$ cat src/rtl/fft_pkg.sv
// Shared definitions for the FFT address sequencing blocks: FSM encoding,
// default transform size and parameter legality helpers.
package fft_pkg;

  typedef enum logic [1:0] {
    ST_IDLE  = 2'd0,
    ST_RUN   = 2'd1,
    ST_FLUSH = 2'd2,
    ST_DONE  = 2'd3
  } state_e;

  localparam int N_DEFAULT     = 16;
  localparam int LOG2N_DEFAULT = $clog2(N_DEFAULT);

  function automatic bit rom_lat_legal(input int lat);
    return (lat == 0) || (lat == 1);
  endfunction

  // Stage port is wide enough to carry LOG2N itself, so an out-of-range
  // request can actually be presented and rejected.
  function automatic int stage_width(input int log2n);
    return (log2n < 2) ? 1 : $clog2(log2n + 1);
  endfunction

endpackage

$ cat src/rtl/bfly_addr_gen.sv
// Combinational DIF butterfly address generator: butterfly index j and stage
// map to the two sample addresses and the twiddle ROM address.
module bfly_addr_gen
  import fft_pkg::*;
#(
  parameter int N     = 16,
  parameter int LOG2N = $clog2(N),
  parameter int SW    = stage_width(LOG2N)
) (
  input  logic [LOG2N-2:0] j_i,
  input  logic [SW-1:0]    stage_i,
  output logic [LOG2N-1:0] addr_a_o,
  output logic [LOG2N-1:0] addr_b_o,
  output logic [LOG2N-2:0] coef_addr_o
);

  localparam logic [LOG2N-1:0] HALF0 = LOG2N'(N / 2);

  logic [LOG2N-1:0] half;
  logic [LOG2N-1:0] mask;
  logic [LOG2N-1:0] j_ext;

  assign half  = HALF0 >> stage_i;
  assign mask  = half - 1'b1;
  assign j_ext = {1'b0, j_i};

  // grp*2*half equals the group bits of j moved up one place; pos stays put.
  assign addr_a_o    = ((j_ext & ~mask) << 1) | (j_ext & mask);
  assign addr_b_o    = addr_a_o | half;
  assign coef_addr_o = j_i << stage_i;

endmodule

$ cat src/rtl/twiddle_sequencer.sv
// Per-stage FFT butterfly sequencer: steps j through N/2 butterflies, drives the
// twiddle ROM address and delays the sample addresses to line up with ROM data.
module twiddle_sequencer
  import fft_pkg::*;
#(
  parameter  int N       = 16,
  parameter  int ROM_LAT = 1,
  localparam int LOG2N   = $clog2(N),
  localparam int SW      = stage_width(LOG2N)
) (
  input  logic             clk,
  input  logic             rst,
  input  logic             start,
  input  logic [SW-1:0]    stage,
  input  logic             inverse,
  input  logic             hold,
  output logic [LOG2N-2:0] coef_addr,
  output logic [LOG2N-1:0] addr_a,
  output logic [LOG2N-1:0] addr_b,
  output logic             o_we,
  output logic             conj,
  output logic             busy,
  output logic             dv,
  output logic             err
);

  if (!rom_lat_legal(ROM_LAT) || (N < 4) || ((1 << LOG2N) != N)) begin : g_bad_param
    $error("twiddle_sequencer: N must be a power of two >= 4 and ROM_LAT 0 or 1");
  end

  localparam logic [LOG2N-2:0] J_LAST    = '1;
  localparam logic [SW-1:0]    STAGE_LIM = SW'(LOG2N);

  state_e           state_q;
  logic [LOG2N-2:0] j_q;
  logic [SW-1:0]    stage_q;
  logic             conj_q;
  logic             busy_q;
  logic             dv_q;
  logic             err_q;

  logic             issue;
  logic [LOG2N-1:0] gen_a;
  logic [LOG2N-1:0] gen_b;
  logic [LOG2N-2:0] gen_coef;
  logic [LOG2N-1:0] addr_a_d;
  logic [LOG2N-1:0] addr_b_d;

  bfly_addr_gen #(.N(N), .LOG2N(LOG2N), .SW(SW)) u_addr (
    .j_i        (j_q),
    .stage_i    (stage_q),
    .addr_a_o   (gen_a),
    .addr_b_o   (gen_b),
    .coef_addr_o(gen_coef)
  );

  // A slot is issued only in an unheld RUN cycle.
  assign issue     = (state_q == ST_RUN) && !hold;
  assign coef_addr = (state_q == ST_RUN) ? gen_coef : '0;
  assign addr_a_d  = issue ? gen_a : '0;
  assign addr_b_d  = issue ? gen_b : '0;

  always_ff @(posedge clk) begin
    if (rst) begin
      state_q <= ST_IDLE;
      j_q     <= '0;
      stage_q <= '0;
      conj_q  <= 1'b0;
      busy_q  <= 1'b0;
      dv_q    <= 1'b0;
      err_q   <= 1'b0;
    end else begin
      dv_q  <= 1'b0;
      err_q <= 1'b0;
      case (state_q)
        ST_IDLE: begin
          if (start) begin
            if (stage < STAGE_LIM) begin
              stage_q <= stage;
              conj_q  <= inverse;
              j_q     <= '0;
              busy_q  <= 1'b1;
              state_q <= ST_RUN;
            end else begin
              err_q <= 1'b1;
            end
          end
        end
        ST_RUN: begin
          if (!hold) begin
            j_q <= j_q + 1'b1;
            if (j_q == J_LAST) begin
              state_q <= (ROM_LAT == 1) ? ST_FLUSH : ST_DONE;
              dv_q    <= (ROM_LAT == 0);
            end
          end
        end
        ST_FLUSH: begin
          state_q <= ST_DONE;
          dv_q    <= 1'b1;
        end
        ST_DONE: begin
          state_q <= ST_IDLE;
          busy_q  <= 1'b0;
        end
        default: state_q <= ST_IDLE;
      endcase
    end
  end

  if (ROM_LAT == 1) begin : g_lat1
    logic             we_q;
    logic [LOG2N-1:0] addr_a_q;
    logic [LOG2N-1:0] addr_b_q;

    always_ff @(posedge clk) begin
      if (rst) begin
        we_q     <= 1'b0;
        addr_a_q <= '0;
        addr_b_q <= '0;
      end else begin
        we_q     <= issue;
        addr_a_q <= addr_a_d;
        addr_b_q <= addr_b_d;
      end
    end

    assign o_we   = we_q;
    assign addr_a = addr_a_q;
    assign addr_b = addr_b_q;
  end else begin : g_lat0
    assign o_we   = issue;
    assign addr_a = addr_a_d;
    assign addr_b = addr_b_d;
  end

  assign conj = conj_q;
  assign busy = busy_q;
  assign dv   = dv_q;
  assign err  = err_q;

endmodule

$ cat config.mk
export PLATFORM = ihp-sg13g2
export DESIGN_NAME = twiddle_sequencer
export DESIGN_NICKNAME = d
export VERILOG_FILES = /design/src/rtl/fft_pkg.sv /design/src/rtl/bfly_addr_gen.sv /design/src/rtl/twiddle_sequencer.sv
export SDC_FILE = /design/constraint.sdc
export NUM_CORES = 1
export LEC_CHECK = 0
export CORE_AREA = 20 20 83 86
export CTS_CLUSTER_DIAMETER = 50
export CTS_CLUSTER_SIZE = 5
export DETAILED_ROUTE_END_ITERATION = 10
export DIE_AREA = 0 0 103 106
export DONT_BUFFER_PORTS = 1
export GPL_ROUTABILITY_DRIVEN = 0
export GPL_TIMING_DRIVEN = 0
export SETUP_SLACK_MARGIN = 0.1
export SLEW_MARGIN = 10
export SYNTH_ARGS = -nofsm -noshare
export SYNTH_HDL_FRONTEND = slang
export SYNTH_SLANG_ARGS = --single-unit
$ cat constraint.sdc
create_clock -name clk -period 1.4 [get_ports clk]
set_clock_uncertainty 0.2 [all_clocks]
set_input_delay 0.07 -clock clk [delete_from_list [all_inputs] [get_ports clk]]
set_output_delay 0.07 -clock clk [all_outputs]
set_load 0.05 [all_outputs]
==> impl_metrics.tcl, run 1 <==
set metrics [dict create \
    avgRoutedWirePerCell_um 23.0 \
    clockBufferDepth 2 \
    cpMostUsedCell "buf_8" \
    critPathKind "reg2out" \
    p_leak_uw 0.0968 \
    netlist_top_cells_count "dfrbpq_1, a21oi_1, nand2_1" \
    drv_fanout 0 \
    worstRegToRegCells 9 \
    critPathCaptureType "primary output" \
    grt_overflow 0 \
    vias 885 \
    drive_gt1_frac 0.228 \
    status "finished clean" \
    place_area_um2 2010 \
    finalSetupTns_ns 0 \
    min_path_type "reg2reg" \
    startpoint "j_q[0]" \
    worst_pin_slew_ns 0.507 \
    yosys.area.top_type "dfrbpq_1" \
    avgSynthCellArea_um2 17.0 \
    drcViolationCount 0 \
    cp_num_cells 6 \
    crit_end "coef_addr[0]" \
    cts_max_level 2 \
    place_inst 132 \
    syn_inst 107 \
    rsz0062_at_grt "yes" \
    grt_start_max_net_pins 9 \
    numCtsBuffers 5 \
    grt_antenna_before_repair 0 \
    cp.arrival_ns 1.05 \
    timing.rr.start "j_q[0]" \
    core_um2 3770 \
    min_from "j_q[2]" \
    synth_warnings 1 \
    fmax_ghz 0.758 \
    cts.sinks 21 \
    drtIter0Drc 89 \
    num_rows 16 \
    synth.area.top_cells "dfrbpq_1, a21oi_1, nand2_1, nor3_1, nor2_1" \
    syn2layout_area_growth_pct 31.7 \
    ys_seq_area_frac 0.566 \
    clk_pin_slew_ns 0.07 \
    ys_types 27 \
    synth_most_common_cell "dfrbpq_1" \
    design_area_um2 2390 \
    setup_viol 0 \
    relSlewSlack 0.798 \
    diodes 0 \
    tap-cell-count 0 \
    crit_chain "buf_8, buf_16, buf_1, buf_8, nand2_2, nor3_2" \
    reg2reg_to "j_q[0]" \
    peakVddDrop_mv 5.22 \
    hpwl_um 2520 \
    nets 165 \
    ys.flop_type "dfrbpq_1" \
    die_y_um 106 \
    synthesis.area_um2 1820 \
    critPathLaunchType "flip-flop" \
    die_w_um 103 \
    clock_latency_ns 0.20 \
    io_pins 24 \
    finalHoldViolCount 0 \
    vias_per_cell 5.60 \
    slowest_stage "nor3_2" \
    p_total_uw 1220 \
    grt_first_pass_wirelength_um 5660 \
    critPathBufInv 4 \
    drt_wl_total_um 3630 \
    io_buffers 0 \
    dieArea_um2 10900 \
    post-route-period-util 0.942 \
    track_usage 0.0496 \
    cts_tree "done" \
    path_delay_family "simple AND/OR/NAND/NOR gates" \
    grt_pass1_vias 847 \
    period_needed_ns 1.32 \
    drv_slew 0 \
    drv_cap 0 \
    crit_fanout 2 \
    start_util 0.481 \
    antenna_left 0 \
    max_stage_delay_ns 0.30 \
    stdcell_count 158 \
    yosys.area.top_type_share 0.566 \
    power.density_nw_per_um2 510 \
    firstDrtPassIters 4 \
    clockRootBuffer "buf_2" \
    reg2reg_setup_slack_ns 0.15 \
    crit_required_ns 1.13 \
    ys_seq_elements 21 \
]
[how the worst min path moves through the flow]
stage                      to  slack, ns  cells past startpoint
detailed placement        err      -0.02                      1
finish              addr_a[2]       0.15                      2
global route             conj       0.14                      3
CTS                      conj       0.14                      3
floorplan                 err      -0.02                      1
global placement          err      -0.02                      1
[logic make-up after synthesis]
logic type | count (synthesis) | share of synthesized area
AOI/OAI and AO/OA | 24 | 0.134
and+or+nand+nor | 47 | 0.236
other | 1 | 0.00400
muxes | 1 | 0.00999
DFF | 21 | 0.566
buffers and inverters | 13 | 0.0500
[what timing repair did]
action | CTS | global route
hold buffers | 7 | 0
gates cloned | 0 | 0
setup buffers | 8 | 3
hold endpoints to repair | 12 | 0
pin swaps | 4 | 4
gates resized for setup | 17 | 10
endpoints found under the setup margin | 3 | 17
[sequential cells by signal, summed over array words and instances, names as in the netlist]
name     cells
addr_b       4
err          1
stage_q      3
o_we         1
addr_a       4
j_q          3
state_q      2
dv           1
conj         1
busy         1
[placed cells by master (no fill, tap or decap), types with 2 or more instances in the layout]
master         Yosys  final
a221oi_1           3      3
nand3_1            2      2
o21ai_1            5      5
buf_1              2     10
nand4_1            2      2
nand2_2            0      2
buf_8              0      2
nor3_1             6      4
tiehi              1     21
dlygate4sd3_1      0      7
nor2_1             7      6
dfrbpq_1          21     15
and2_1             2      2
nand2b_1           3      3
nor3_2             0      2
inv_2              0      3
a21oi_1           13     12
nand2_1           13     11
dfrbpq_2           0      6
nor4_1             3      2
a21o_1             2      2
nand2b_2           2      2
inv_1              8      8
nor2b_1            2      2
buf_2              2     12
[final cells by class]
class	count	area (µm²)
plain buffers	5	61.7
multi-input cells	72	731
repair buffers	23	296
flip-flops and latches	21	1040
clock inverters	3	16.3
inverters	8	49.0
clock buffers	5	45.4
tie cells	21	152
fillers	209	1380
[worst reg2reg max path, stage by stage (launching register included)]
cell and delay (ns):
dfrbpq_2 0.21, buf_8 0.08, buf_16 0.07, buf_1 0.07, buf_8 0.08, buf_2 0.10, nor3_1 0.11, a21o_1 0.10
a22oi_1 0.06, nor2_1 0.06
[stage by stage]
stage                     setup slack, ns   util  hold slack (ns)
after CTS                          0.0620  0.618            0.144
after floorplan                     0.178      -          -0.0247
after global routing            -0.000205  0.634            0.142
after global placement             0.0626  0.523          -0.0233
final                              0.0810  0.634            0.147
after detailed placement          -0.0628  0.532          -0.0220
[where the power goes]
group / total [µW] / switching [µW] / internal [µW]
sequential: 864 / 28.7 / 836
combinational: 145 / 75.0 / 70.4
clock: 210 / 132 / 77.8
[metal layers]
metal	part of all wire	wire length, µm	global-route usage
Metal4	0.067	242	0.00322
Metal2	0.56	2040	0.144
Metal5	0	0	0
Metal3	0.37	1350	0.0639
Power figures use the tool's default switching activity.
==> inputs of run 2 (changes only) <==
--- a/config.mk
+++ b/config.mk
@@ -5,11 +5,11 @@
 export SDC_FILE = /design/constraint.sdc
 export NUM_CORES = 1
 export LEC_CHECK = 0
-export CORE_AREA = 20 20 83 86
+export CORE_AREA = 30 30 93 96
 export CTS_CLUSTER_DIAMETER = 50
 export CTS_CLUSTER_SIZE = 5
 export DETAILED_ROUTE_END_ITERATION = 10
-export DIE_AREA = 0 0 103 106
+export DIE_AREA = 0 0 123 126
 export DONT_BUFFER_PORTS = 1
 export GPL_ROUTABILITY_DRIVEN = 0
 export GPL_TIMING_DRIVEN = 0
==> constraint.sdc (replaced) <==
create_clock -name clk -period 1.4 [get_ports clk]
set_clock_uncertainty 0.2 [all_clocks]
set_input_delay 0.21 -clock clk [delete_from_list [all_inputs] [get_ports clk]]
set_output_delay 0.21 -clock clk [all_outputs]
set_load 0.05 [all_outputs]
==> run 2 against run 1 <==
  * The run now ends with negative setup slack unresolved
  * Die area increased by 42%
  * Hold slack got worse by 0.13 ns
  * Power increased by 0.32%
  * First-iteration DRC count decreased by 58%
  * Wire length increased by 3.7%
  * Critical path depth unchanged
  * Final area increased by 1.1%
  * Maximum frequency decreased by 10%
  * Via count decreased by 3.3%
==> impl_metrics.tcl, run 2 (synthesis results as in run 1) <==
set metrics [dict create \
    crit_fanout 2 \
    fillers 211 \
    reg2reg_to "j_q[0]" \
    crit_required_ns 0.99 \
    dieArea_um2 15500 \
    nets 165 \
    wl_metal4_um 75 \
    clk_pin_slew_ns 0.07 \
    drt_wl_total_um 3760 \
    firstDrtPassIters 4 \
    drv_fanout 0 \
    worstRegToRegCells 8 \
    grt_overflow 0 \
    cts.sinks 21 \
    power.density_nw_per_um2 506 \
    io_buffers 0 \
    comb_power_share 0.126 \
    grt_start_max_net_pins 9 \
    tap-cell-count 0 \
    pwr-share-clk 0.168 \
    status "finished with violations" \
    timing.final.ws_setup_ns -0.0661 \
    swShare 0.191 \
    multi_input_area_um2 744 \
    relSlewSlack 0.806 \
    metal3RoutedLength_um 1440 \
    clockRootBuffer "buf_2" \
    place_inst 132 \
    antenna_left 0 \
    stdcell_count 158 \
    timing.rr.start "j_q[0]" \
    final_common_cell "tiehi" \
    diodes 0 \
    utilization 0.603 \
    post-route-period-util 1.05 \
    worst_pin_slew_ns 0.486 \
    layout_common_cells "tiehi, dfrbpq_1, a21oi_1" \
    drv_cap 0 \
    reg2reg_setup_slack_ns 0.17 \
    drtIter0Drc 37 \
    clock_latency_ns 0.20 \
    syn2layout_area_growth_pct 33.2 \
    finalHoldViolCount 0 \
    internal-power_uw 989 \
    min_delay_worst_endpoint "addr_a[0]" \
    cts_max_level 2 \
    setup_viol 3 \
    critPathKind "reg2out" \
    seqCellArea_um2 1040 \
    min_from "rst" \
    drv_slew 0 \
    power.net_switching_uw 234 \
    grt_first_pass_wirelength_um 5770 \
    finalSetupTns_ns -0.116 \
    drive_gt1_frac 0.228 \
    avgRoutedWirePerCell_um 23.8 \
    critPathCaptureType "primary output" \
    drcViolationCount 0 \
    p_leak_uw 0.113 \
    vias_per_cell 5.42 \
    die_w_um 123 \
    period_needed_ns 1.47 \
    vias 856 \
    num_rows 17 \
    hold_path_depth 3 \
    start_util 0.453 \
    cp.arrival_ns 1.06 \
    hpwl_um 2770 \
    core_um2 4010 \
    cts_tree "done" \
    die_y_um 126 \
    rsz0062_at_grt "yes" \
    clockBufferDepth 2 \
    peakVddDrop_mv 4.19 \
    grt_pass1_vias 832 \
    min_path_type "in2reg" \
    seqPwrFrac 0.707 \
    violations "negative setup slack" \
    io_pins 24 \
    track_usage 0.0345 \
    numCtsBuffers 5 \
    critPathLaunchType "flip-flop" \
    wl_metal2_um 2240 \
    grt_antenna_before_repair 0 \
    fmax_ghz 0.682 \
]
run 2: metrics by stage:
| stage | setup slack [ns] | hold slack [ns] | instance area (µm²) | power, µW |
|---|---|---|---|---|
| 5_1_grt | -0.165 | 0.000918 | 2420 | 1270 |
| 4_1_cts | -0.0997 | 0.00509 | 2360 | 1220 |
| 6_report | -0.0661 | 0.0128 | 2420 | 1220 |
| 2_1_floorplan | 0.198 | 0.0991 | 1990 | 949 |
| 3_5_place_dp | -0.00341 | 0.120 | 2020 | 976 |
| 3_3_place_gp | 0.0854 | 0.117 | 1990 | 967 |
run 2: critical path, stage by stage (launching register included):
cell and delay, ns:
dfrbpq_2 0.22, buf_8 0.08, buf_16 0.06, nand2_2 0.04, o21ai_1 0.04, a21oi_1 0.09, nor3_2 0.30
run 2: worst max-delay path by stage:
stage	from	to	slack [ns]	depth (start not counted)
after floorplan	stage_q[0]	coef_addr[1]	0.20	2
after global placement	j_q[1]	coef_addr[1]	0.09	3
after detailed placement	j_q[0]	coef_addr[2]	-0.003	6
after CTS	j_q[0]	coef_addr[2]	-0.1	6
after global routing	j_q[0]	coef_addr[2]	-0.16	6
final	j_q[0]	coef_addr[2]	-0.07	6
run 2: per-layer routing:
layer / GRT usage / up-vias / part of all wire
Metal1: - / 463 / -
Metal2: 0.0947 / 369 / 0.60
Metal3: 0.0491 / 22 / 0.38
Metal4: 0 / 2 / 0.020
Metal5: 0 / - / 0.0011
run 2: what timing repair did:
action | 4_1_cts | 5_1_grt
endpoints found under the hold margin | 7 | 0
setup endpoints to repair | 4 | 17
cloned | 0 | 0
hold buffers | 7 | 0
pin swaps | 4 | 3
resized for setup | 15 | 11
setup buffers | 9 | 2
run 2: area by class of cell:
cell class	count	share of cell area
inverter	8	0.0210
buffer	5	0.0255
clock inverter	3	0.00675
sequential	21	0.429
timing repair buffer	23	0.128
tie	21	0.0630
multi-input combinational	72	0.308
clock buffer	5	0.0188
run 2: power by group through the flow:
stage               registers (µW)  logic, µW  clock network (µW)
floorplan                      874       75.4                   0
global placement               878       89.1                   0
detailed placement             879       96.8                   0
CTS                            865        136                 215
global route                   864        167                 242
finish                         865        154                 205
==> inputs of run 3 (changes only) <==
--- a/config.mk
+++ b/config.mk
@@ -18,3 +18,4 @@
 export SYNTH_ARGS = -nofsm -noshare
 export SYNTH_HDL_FRONTEND = slang
 export SYNTH_SLANG_ARGS = --single-unit
+export TNS_END_PERCENT = 30
==> run 3 against run 2 <==
  * The flow still finishes with violations (negative setup slack)
  * Register-to-register slack got worse by 0.08 ns
  * Largest cell class unchanged
  * Hold slack improved by 0.015 ns
  * Non-clock buffer count fell by 2
  * Via count fell by 0.93%
  * Sequential cell count did not move
==> impl_metrics.tcl, run 3 (synthesis results as in run 1) <==
set metrics [dict create \
    design_area_um2 2450 \
    die_w_um 123 \
    startpoint "j_q[0]" \
    min_path_type "in2reg" \
    cts.sinks 21 \
    cts_tree "done" \
    timing.final.ws_setup_ns -0.0676 \
    critPathKind "reg2out" \
    nets 163 \
    place_area_um2 2010 \
    stdcell_count 156 \
    antenna_left 0 \
    numCtsBuffers 5 \
    finalHoldViolCount 0 \
    core_um2 4010 \
    finalSetupTns_ns -0.190 \
    avgRoutedWirePerCell_um 24.3 \
    swShare 0.191 \
    crit_end "coef_addr[0]" \
    hold_slack_ns 0.0277 \
    fillers 214 \
    reg2reg_to "addr_a[3]" \
    rsz0062_at_grt "yes" \
    clockBufferDepth 2 \
    crit_fanout 2 \
    fmax_ghz 0.681 \
    num_rows 17 \
    p_leak_uw 0.112 \
    final_common_cell "tiehi" \
    grt_first_pass_wirelength_um 5770 \
    post-route-period-util 1.05 \
    worstRegToRegCells 7 \
    reg2reg_setup_slack_ns 0.09 \
    power.net_switching_uw 235 \
    cts_max_level 2 \
    syn2layout_area_growth_pct 34.7 \
    comb_power_share 0.129 \
    start_util 0.453 \
    timing.rr.start "state_q[1]" \
    power.density_nw_per_um2 504 \
    critPathLaunchType "flip-flop" \
    io_buffers 0 \
    vias 848 \
    diodes 0 \
    worst_pin_slew_ns 0.515 \
    grt_pass1_vias 820 \
    critPathCaptureType "primary output" \
    period_needed_ns 1.47 \
    tap-cell-count 0 \
    violations "negative setup slack" \
    pwr-share-clk 0.169 \
    crit_required_ns 0.99 \
    setup_viol 3 \
    die_y_um 126 \
    firstDrtPassIters 4 \
    track_usage 0.0340 \
    hpwl_um 2740 \
    drv_fanout 0 \
    drtIter0Drc 29 \
    drv_slew 0 \
    drt_wl_total_um 3800 \
    layout_common_cells "tiehi, dfrbpq_1, a21oi_1" \
    relSlewSlack 0.795 \
    status "finished with violations" \
    io_pins 24 \
    internal-power_uw 997 \
    dieArea_um2 15500 \
    drcViolationCount 0 \
    clock_latency_ns 0.20 \
    place_inst 132 \
    vias_per_cell 5.44 \
    peakVddDrop_mv 3.90 \
    drive_gt1_frac 0.224 \
    clockRootBuffer "buf_2" \
    drv_cap 0 \
    clk_pin_slew_ns 0.06 \
    seqPwrFrac 0.701 \
    grt_antenna_before_repair 0 \
    cp.arrival_ns 1.06 \
    grt_overflow 0 \
    grt_start_max_net_pins 9 \
]
[run 3: layout make-up]
class / instances / area, µm² / area share
Clock inverter: 3 / 16.3 / 0.00668
Clock buffer: 5 / 45.4 / 0.0185
Inverter: 8 / 56.2 / 0.0230
Multi-Input combinational cell: 72 / 733 / 0.300
Tie cell: 21 / 152 / 0.0623
Timing Repair Buffer: 21 / 343 / 0.140
Sequential cell: 21 / 1040 / 0.424
Buffer: 5 / 61.7 / 0.0252
[run 3: worst max-delay path, stage by stage (launching register included)]
cell and delay (ns):
dfrbpq_2 0.22, buf_8 0.09, buf_16 0.06, buf_1 0.07, buf_8 0.07, nand2_2 0.04, nor3_2 0.30
[run 3: how the worst min path moves through the flow]
stage | start | endpoint | slack [ns] | cells past startpoint
floorplan | j_q[2] | addr_a[2] | 0.1 | 2
global placement | stage[2] | err | 0.12 | 1
detailed placement | stage[2] | err | 0.12 | 1
CTS | rst | addr_a[0] | 0.008 | 3
global route | rst | addr_a[0] | 0.02 | 3
finish | rst | addr_a[0] | 0.03 | 3
[run 3: timing repair]
| item | 4_1_cts | 5_1_grt |
|---|---|---|
| resized for setup | 27 | 8 |
| setup buffers | 6 | 3 |
| hold buffers | 7 | 0 |
| pin swaps | 4 | 7 |
| hold endpoints to repair | 7 | 0 |
| setup endpoints to repair | 5 | 10 |
[run 3: power groups by stage]
stage / sequential (µW) / combinational (µW) / clock, µW
floorplan: 874 / 74.3 / 0
global placement: 878 / 87.9 / 0
detailed placement: 879 / 95.1 / 0
CTS: 866 / 141 / 215
global route: 864 / 170 / 243
finish: 865 / 159 / 209
[run 3: per-stage QoR]
step           setup slack, ns  total power, µW  utilization
3_5_place_dp            -0.246              974        0.501
4_1_cts                -0.0860             1220        0.592
5_1_grt                 -0.141             1280        0.610
2_1_floorplan           0.0375              948            -
6_report               -0.0676             1230        0.610
3_3_place_gp           -0.0942              966        0.492
[run 3: per-layer routing]
layer,vias to the layer above,routed length (µm),global-route usage
Metal5,-,0,0
Metal3,23,1500,0.0484
Metal1,460,-,-
Metal4,0,67,0
Metal2,365,2230,0.0935
